$ cat config.mk
export PLATFORM = ihp-sg13g2
export DESIGN_NAME = qpmm_result_collector
export DESIGN_NICKNAME = d
export VERILOG_FILES = /design/src/rtl/qpmm_result_collector_pkg.sv /design/src/rtl/qpmm_result_collector_fifo.sv /design/src/rtl/qpmm_result_collector.sv
export SDC_FILE = /design/constraint.sdc
export NUM_CORES = 2
export LEC_CHECK = 0
export BUFFER_PORTS_ARGS = -buffer_cell sg13g2_buf_2
export CAP_MARGIN = 20
export CORE_MARGIN = 25
export CORE_UTILIZATION = 25
export DETAILED_ROUTE_END_ITERATION = 16
export GPL_ROUTABILITY_DRIVEN = 1
export GPL_TIMING_DRIVEN = 0
export PLACE_DENSITY_LB_ADDON = 0.15
export SLEW_MARGIN = 10
export SYNTH_ARGS = -nofsm -noshare
export SYNTH_HDL_FRONTEND = slang
export SYNTH_SLANG_ARGS = --single-unit
$ cat constraint.sdc
create_clock -name clk_i -period 28.3 [get_ports clk_i]
set_input_delay 4.245 -clock clk_i [delete_from_list [all_inputs] [get_ports clk_i]]
set_output_delay 4.245 -clock clk_i [all_outputs]
set_load 0.01 [all_outputs]
$ cat src/rtl/qpmm_result_collector_pkg.sv
// Shared curve and timing constants for the QPMM result collector.
// Contents:
//   - uint_Mtilde2_t : raw Montgomery product type, range [0, 2P)
//   - ModP, ModP2    : modulus P and 2P, zero-extended to the product width
//   - QpmmLatency    : QPMM operand-to-product latency derived from the array geometry
package qpmm_result_collector_pkg;

  // QPMM array geometry.
  localparam int unsigned QpmmN     = 16;
  localparam int unsigned QpmmD     = 2;
  localparam int unsigned LatPe     = 2;
  localparam int unsigned LatencyFa = 1;

  localparam int unsigned QpmmLatency = (QpmmN + QpmmD + 1) * LatPe + LatencyFa + 1;

  localparam int unsigned Zw = 130;
  typedef logic [Zw-1:0] uint_Mtilde2_t;

  localparam uint_Mtilde2_t ModP  = 130'h1_2345_6789_ABCD_EF01_FEDC_BA98_7654_3211;
  localparam uint_Mtilde2_t ModP2 = ModP << 1;

  function automatic int unsigned num_limbs(input int unsigned limb_w);
    return (Zw + limb_w - 1) / limb_w;
  endfunction

endpackage

$ cat src/rtl/qpmm_result_collector_fifo.sv
// Tagged result buffer between the QPMM capture point and the reducer.
// Read data is registered: a pop loads the head into rd_data_o, where it stays until the
// next pop, so the consumer can use rd_data_o as its working register.
// Ports:
//   clk_i, rst_i        : clock, asynchronous active-high reset
//   wr_en_i, wr_data_i  : push one entry
//   rd_en_i, rd_data_o  : pop head into the registered output
//   count_o, empty_o    : occupancy
module qpmm_result_collector_fifo #(
  parameter int unsigned Depth = 8,
  parameter int unsigned Width = 134
) (
  input  logic                       clk_i,
  input  logic                       rst_i,
  input  logic                       wr_en_i,
  input  logic [Width-1:0]           wr_data_i,
  input  logic                       rd_en_i,
  output logic [Width-1:0]           rd_data_o,
  output logic [$clog2(Depth):0]     count_o,
  output logic                       empty_o
);

  localparam int unsigned PtrW = (Depth > 1) ? $clog2(Depth) : 1;
  localparam int unsigned CntW = $clog2(Depth) + 1;

  logic [Width-1:0] mem_q [Depth];
  logic [PtrW-1:0]  wr_ptr_q, rd_ptr_q;
  logic [CntW-1:0]  count_q;
  logic [Width-1:0] rd_data_q;

  always_ff @(posedge clk_i) begin
    if (wr_en_i) mem_q[wr_ptr_q] <= wr_data_i;
  end

  always_ff @(posedge clk_i or posedge rst_i) begin
    if (rst_i) begin
      wr_ptr_q  <= '0;
      rd_ptr_q  <= '0;
      count_q   <= '0;
      rd_data_q <= '0;
    end else begin
      if (wr_en_i) wr_ptr_q <= (wr_ptr_q == PtrW'(Depth - 1)) ? '0 : wr_ptr_q + 1'b1;
      if (rd_en_i) begin
        rd_data_q <= mem_q[rd_ptr_q];
        rd_ptr_q  <= (rd_ptr_q == PtrW'(Depth - 1)) ? '0 : rd_ptr_q + 1'b1;
      end
      if (wr_en_i && !rd_en_i)      count_q <= count_q + 1'b1;
      else if (!wr_en_i && rd_en_i) count_q <= count_q - 1'b1;
    end
  end

  assign rd_data_o = rd_data_q;
  assign count_o   = count_q;
  assign empty_o   = (count_q == '0);

`ifndef SYNTHESIS
  // Credit accounting guarantees a free slot for every capture.
  no_overflow_a : assert property (@(posedge clk_i) disable iff (rst_i)
    !(wr_en_i && !rd_en_i && count_q == CntW'(Depth)));
`endif

endmodule

$ cat src/rtl/qpmm_result_collector.sv
// Output-side collector for the stall-free pipelined QPMM multiplier.
// Grants issue credits, tracks products through the fixed QPMM latency, buffers them,
// reduces [0, 2P) to [0, P) with a limb-serial conditional subtraction and returns results
// in issue order over valid/ready.
// Optional feature (macro QPMM_COLLECT_RANGE_CHK_EN): a second serial subtractor checks
// Z < 2P and raises a sticky err_o; without the macro err_o is tied to 0.
// Ports:
//   clk_i, rst_i                        : clock, asynchronous active-high reset
//   issue_valid_i, issue_ready_o        : operand issue handshake toward QPMM
//   issue_tag_i                         : user tag of the issued operation
//   qpmm_z_i                            : raw QPMM product
//   out_valid_o, out_ready_i            : result handshake
//   out_data_o, out_tag_o               : canonical result and its tag
//   credits_o                           : free credits
//   err_o                               : sticky range error
module qpmm_result_collector
  import qpmm_result_collector_pkg::*;
#(
  parameter int unsigned LatQpmm   = QpmmLatency,
  parameter int unsigned FifoDepth = 8,
  parameter int unsigned TagW      = 4,
  parameter int unsigned LimbW     = 64
) (
  input  logic                         clk_i,
  input  logic                         rst_i,
  input  logic                         issue_valid_i,
  output logic                         issue_ready_o,
  input  logic [TagW-1:0]              issue_tag_i,
  input  logic [Zw-1:0]                qpmm_z_i,
  output logic                         out_valid_o,
  input  logic                         out_ready_i,
  output logic [Zw-1:0]                out_data_o,
  output logic [TagW-1:0]              out_tag_o,
  output logic [$clog2(FifoDepth):0]   credits_o,
  output logic                         err_o
);

  localparam int unsigned CntW = $clog2(FifoDepth) + 1;
  localparam int unsigned Nl   = num_limbs(LimbW);
  localparam int unsigned PadW = Nl * LimbW;
  localparam int unsigned KW   = (Nl > 1) ? $clog2(Nl) : 1;

  typedef enum logic [1:0] {StIdle, StSub, StOut} state_e;

  // Issue tracking.
  logic                          issue_acc, capture;
  logic [LatQpmm-1:0]            sr_vld_q;
  logic [LatQpmm-1:0][TagW-1:0]  sr_tag_q;
  logic [CntW-1:0]               inflight_q, inflight_d;
  logic [CntW:0]                 used;
  logic                          red_busy;

  // Buffer.
  logic                          pop, fifo_empty;
  logic [CntW-1:0]               fifo_cnt;
  logic [TagW+Zw-1:0]            fifo_rd;
  uint_Mtilde2_t                 zreg;
  logic [TagW-1:0]               tagreg;

  // Reducer.
  state_e                        state_q;
  logic [KW-1:0]                 k_q;
  logic                          borrow_q;
  logic [PadW-1:0]               diff_q, diff_full, z_pad, p_pad;
  logic [LimbW-1:0]              limb_diff;
  logic                          limb_borrow;
  logic                          last_limb;

  assign red_busy      = (state_q != StIdle);
  assign used          = {1'b0, inflight_q} + {1'b0, fifo_cnt} + (CntW+1)'(red_busy);
  assign issue_ready_o = (used < (CntW+1)'(FifoDepth));
  assign credits_o     = CntW'((CntW+1)'(FifoDepth) - used);
  assign issue_acc     = issue_valid_i && issue_ready_o;
  assign capture       = sr_vld_q[LatQpmm-1];

  always_comb begin
    inflight_d = inflight_q;
    if (issue_acc && !capture)      inflight_d = inflight_q + 1'b1;
    else if (!issue_acc && capture) inflight_d = inflight_q - 1'b1;
  end

  always_ff @(posedge clk_i or posedge rst_i) begin
    if (rst_i) begin
      sr_vld_q   <= '0;
      sr_tag_q   <= '0;
      inflight_q <= '0;
    end else begin
      sr_vld_q   <= {sr_vld_q[LatQpmm-2:0], issue_acc};
      sr_tag_q   <= {sr_tag_q[LatQpmm-2:0], issue_tag_i};
      inflight_q <= inflight_d;
    end
  end

  qpmm_result_collector_fifo #(
    .Depth (FifoDepth),
    .Width (TagW + Zw)
  ) u_fifo (
    .clk_i     (clk_i),
    .rst_i     (rst_i),
    .wr_en_i   (capture),
    .wr_data_i ({sr_tag_q[LatQpmm-1], qpmm_z_i}),
    .rd_en_i   (pop),
    .rd_data_o (fifo_rd),
    .count_o   (fifo_cnt),
    .empty_o   (fifo_empty)
  );

  // The FIFO read register holds the popped head for the whole SUB/OUT episode.
  assign pop    = (state_q == StIdle) && !fifo_empty;
  assign zreg   = fifo_rd[Zw-1:0];
  assign tagreg = fifo_rd[TagW+Zw-1:Zw];

  assign last_limb = (k_q == KW'(Nl - 1));

  always_comb begin
    z_pad            = '0;
    z_pad[Zw-1:0]    = zreg;
    p_pad            = '0;
    p_pad[Zw-1:0]    = ModP;
    {limb_borrow, limb_diff} = {1'b0, z_pad[k_q*LimbW +: LimbW]}
                             - {1'b0, p_pad[k_q*LimbW +: LimbW]}
                             - {{LimbW{1'b0}}, borrow_q};
    diff_full                    = diff_q;
    diff_full[k_q*LimbW +: LimbW] = limb_diff;
  end

  always_ff @(posedge clk_i or posedge rst_i) begin
    if (rst_i) begin
      state_q     <= StIdle;
      k_q         <= '0;
      borrow_q    <= 1'b0;
      diff_q      <= '0;
      out_valid_o <= 1'b0;
      out_data_o  <= '0;
      out_tag_o   <= '0;
    end else begin
      unique case (state_q)
        StIdle: begin
          if (!fifo_empty) begin
            state_q  <= StSub;
            k_q      <= '0;
            borrow_q <= 1'b0;
          end
        end
        StSub: begin
          diff_q   <= diff_full;
          borrow_q <= limb_borrow;
          if (last_limb) begin
            state_q     <= StOut;
            out_valid_o <= 1'b1;
            // Final borrow means Z < P: Z is already canonical.
            out_data_o  <= limb_borrow ? zreg : diff_full[Zw-1:0];
            out_tag_o   <= tagreg;
          end else begin
            k_q <= k_q + 1'b1;
          end
        end
        StOut: begin
          if (out_ready_i) begin
            state_q     <= StIdle;
            out_valid_o <= 1'b0;
          end
        end
        default: state_q <= StIdle;
      endcase
    end
  end

`ifdef QPMM_COLLECT_RANGE_CHK_EN
  logic [PadW-1:0]  p2_pad;
  logic [LimbW-1:0] limb_diff2;
  logic             limb_borrow2, borrow2_q, err_q;

  always_comb begin
    p2_pad         = '0;
    p2_pad[Zw-1:0] = ModP2;
    {limb_borrow2, limb_diff2} = {1'b0, z_pad[k_q*LimbW +: LimbW]}
                               - {1'b0, p2_pad[k_q*LimbW +: LimbW]}
                               - {{LimbW{1'b0}}, borrow2_q};
  end

  always_ff @(posedge clk_i or posedge rst_i) begin
    if (rst_i) begin
      borrow2_q <= 1'b0;
      err_q     <= 1'b0;
    end else if (state_q == StIdle) begin
      borrow2_q <= 1'b0;
    end else if (state_q == StSub) begin
      borrow2_q <= limb_borrow2;
      // No borrow out of Z - 2P means Z >= 2P.
      if (last_limb && !limb_borrow2) err_q <= 1'b1;
    end
  end

  assign err_o = err_q;

  logic unused_diff2;
  assign unused_diff2 = ^limb_diff2;
`else
  assign err_o = 1'b0;
`endif

endmodule

==> summary.json <==
{
  "status": "complete, but fails checks",
  "violated_checks": "fanout limit",
  "fp.dieW_um": 799.2,
  "ys_seq_elements": 1688,
  "io_pins": 279,
  "min_path_type": "reg2reg",
  "initial_antenna_violation_count": 28,
  "wl_metal4_um": 10930,
  "grt_first_pass_wirelength_um": 537400,
  "final_cells": 7796,
  "area_growth_syn_to_layout_pct": 17.77,
  "globalRoute.totalOverflow": 0,
  "mappedNetlistArea_um2": 140300,
  "report.final.slew_viol_count": 0,
  "core_area_um2": 557200,
  "pwr_density_cell_nw_per_um2": 58.10,
  "critPathCaptureType": "flop",
  "start_util_pct": 25.18,
  "grt_max_degree": 17,
  "h-tree-depth": 5,
  "rr_endpoint": "out_data_o[120]",
  "tritoncts": "done",
  "worstSetupPathType": "reg2reg",
  "number_of_buffers_inserted_by_port_buffering": 147,
  "drv_fanout": 4,
  "post-place-ws_ns": 21.56,
  "final_core_util_pct": 29.65,
  "arrival_ns": 7.21,
  "layout.cells.most_common": "sg13g2_dfrbpq_1",
  "sinks_on_the_clock_net": 1688,
  "post-route-drc-count": 0,
  "rrSetupSlack_ns": 21.44,
  "worst_setup_path_endpoint": "out_data_o[120]",
  "post-route-period-util_pct": 24.24,
  "critPathLaunchType": "flop",
  "drive_above_1_share_pct": 7.201,
  "layout_common_cells": "1688 x sg13g2_dfrbpq_1, 1340 x sg13g2_mux2_1, 1072 x sg13g2_tiehi",
  "clk_pin_slew_worst_paths_ns": 0.03,
  "final_net_count": 7904,
  "cts.path.max_buffers": 4,
  "cts-buffers-inserted": 260,
  "drt-total-wl_um": 400800,
  "first_iter_violations": 2589,
  "yosysWarnings": 1,
  "worst_clock_skew_ns": 0.02491,
  "cts-hold-fix-buffers": 0,
  "post_cts_resize_count": 0,
  "num_tap_cells": 0,
  "finalHoldViolCount": 0,
  "rr_worst_depth": 27,
  "drt_pre_antenna_iters": 5,
  "cts-root-buf": "sg13g2_buf_16",
  "vdd_drop_max_mv": 1.898,
  "setup_tns_ns": 0,
  "wirelength_metal2_um": 194400,
  "netlist_instances": 5833,
  "routabilityCongestion": 0.4970,
  "die_area_um2": 638700,
  "floorplan.die.height_um": 799.2,
  "setup_ws_ns": 21.44,
  "ys_seq_area_share_pct": 58.94,
  "antenna_left": 0,
  "final.min_clock_period_ns": 6.861,
  "average_instance_area_after_synthesis_um2": 24.06,
  "placed_cell_area_um2": 152700,
  "slew-limit-headroom_pct": 63.29,
  "placed_cell_count": 7503,
  "worstMarginPinSlew_ns": 0.9205,
  "layout.cell_area.non_filler_um2": 165200,
  "rsz0062_at_grt": "false",
  "fp-row-count": 197,
  "max_freq_mhz": 145.7,
  "via_density": 6.372,
  "cp-startpoint": "k_q[0]",
  "clk-insertion-delay-late_ns": 0.49,
  "global_route.usage.total_pct": 7.888,
  "reg2reg_from": "k_q[0]",
  "yosysUniqueCellTypes": 41,
  "detail_route.wl_per_cell_um": 51.41,
  "placed_wire_length_estimate_um": 318500,
  "power_leakage_nw": 25560,
  "critical_path_peak_fanout": 8,
  "num_vias": 49670,
  "post-cts-setup-buffers": 0,
  "max_cap_violations": 0,
  "critical_path_required_ns": 28.65,
  "dr_wl_metal3_um": 194800,
  "first_global_vias": 53970,
  "final_setup_vio_count": 0
}
-- worst min-delay path by stage --
stage / start / end / slack, ns / cells past startpoint
floorplan: sr_tag_q[96] / sr_tag_q[100] / 0.18 / 0
global placement: sr_tag_q[60] / sr_tag_q[64] / 0.18 / 0
detailed placement: sr_tag_q[8] / sr_tag_q[12] / 0.18 / 0
CTS: sr_tag_q[8] / sr_tag_q[12] / 0.15 / 0
global route: sr_tag_q[123] / sr_tag_q[127] / 0.14 / 0
finish: sr_tag_q[131] / sr_tag_q[135] / 0.18 / 0
-- per-stage QoR --
step                      power (mW)  hold WS, ns
after global routing           10.01       0.1390
after global placement         7.395       0.1837
after floorplan                6.212       0.1836
final                          9.601       0.1797
after detailed placement       7.464       0.1842
after CTS                      9.645       0.1502
-- critical path: stages (launching register included) --
cell and delay [ns]:
sg13g2_dfrbpq_1 0.20, sg13g2_buf_8 0.09, sg13g2_buf_1 0.28, sg13g2_buf_16 0.16, sg13g2_buf_1 0.34, sg13g2_buf_16 0.17
sg13g2_buf_1 0.35, sg13g2_buf_8 0.19, sg13g2_buf_1 0.37, sg13g2_buf_8 0.18, sg13g2_buf_1 0.37, sg13g2_buf_8 0.19
sg13g2_buf_1 0.28, sg13g2_buf_4 0.20, sg13g2_buf_1 0.25, sg13g2_buf_2 0.18, sg13g2_buf_1 0.32, sg13g2_buf_2 0.19
sg13g2_buf_1 0.37, sg13g2_buf_2 0.23, sg13g2_buf_1 0.30, sg13g2_nor3_1 0.13, sg13g2_buf_2 0.13, sg13g2_buf_2 0.11
sg13g2_buf_1 0.34, sg13g2_buf_2 0.22, sg13g2_buf_1 0.32, sg13g2_mux2_1 0.20
-- cell usage after synthesis (all sizes together) --
cell type | n | share of area [%]
xor2 | 47 | 0.49
tiehi | 1 | 0.0052
nand3 | 34 | 0.22
xnor2 | 76 | 0.79
nor2 | 164 | 0.86
nand2b | 48 | 0.31
a22oi | 36 | 0.28
nor3 | 46 | 0.31
a21o | 32 | 0.29
nand4 | 6 | 0.047
and4 | 3 | 0.031
nand3b | 11 | 0.10
mux2 | 1340 | 17
and3 | 9 | 0.081
nor2b | 153 | 0.99
a221oi | 25 | 0.26
inv | 43 | 0.17
or2 | 27 | 0.17
or4 | 4 | 0.041
nand2 | 351 | 1.8
buf | 669 | 4.2
mux4 | 268 | 7.3
a21oi | 318 | 2.1
o21ai | 366 | 2.4
nor4 | 9 | 0.10
tielo | 1 | 0.0052
and2 | 51 | 0.33
dfrbpq | 1688 | 59
or3 | 7 | 0.063
-- area by class of cell --
class                   count  area [µm²]
repair buffers            600        4670
tie cells                1073        7787
flip-flops and latches   1688       82690
diodes                     19       103.4
clock buffers             273       12380
plain buffers             669        5884
inverters                  43       235.9
fillers                 35720      392000
multi-input cells        3431       51490
-- flip-flops by register name (all words and copies together) (netlist names), 3 cells and up --
name / cells
u_fifo.wr_ptr_q: 3
u_fifo.count_o: 4
u_fifo.rd_data_o: 134
diff_q: 128
inflight_q: 4
u_fifo.mem_q: 1072
out_data_o: 130
u_fifo.rd_ptr_q: 3
sr_vld_q: 40
out_tag_o: 4
sr_tag_q: 160
-- layer usage --
metal	up-vias	track usage (%)	share of wire (%)
Metal1	25020	-	-
Metal3	947	14.05	49
Metal2	23670	17.46	49
Metal5	-	0.02361	0.15
Metal4	36	0.2981	2.7
-- kinds of logic (layout without fill, tap and decap cells) --
| family | count (synthesis) | after routing | share of synthesized area, % |
|---|---|---|---|
| flops | 1688 | 1688 | 58.94 |
| xor+xnor | 123 | 123 | 1.272 |
| mux | 1608 | 1608 | 24.61 |
| other cells | 2 | 1092 | 0.01034 |
| compound gates | 777 | 777 | 5.334 |
| simple gates | 923 | 923 | 5.480 |
| buf+inv | 712 | 1585 | 4.362 |
-- report_power, final --
part	internal [mW]	total, mW	switching (mW)
registers	3.96	4.18	0.217
clock network	1.40	2.19	0.761
logic	1.42	3.24	1.81
total	6.78	9.60	2.79
Note: power is estimated with default switching activity, not from simulation.
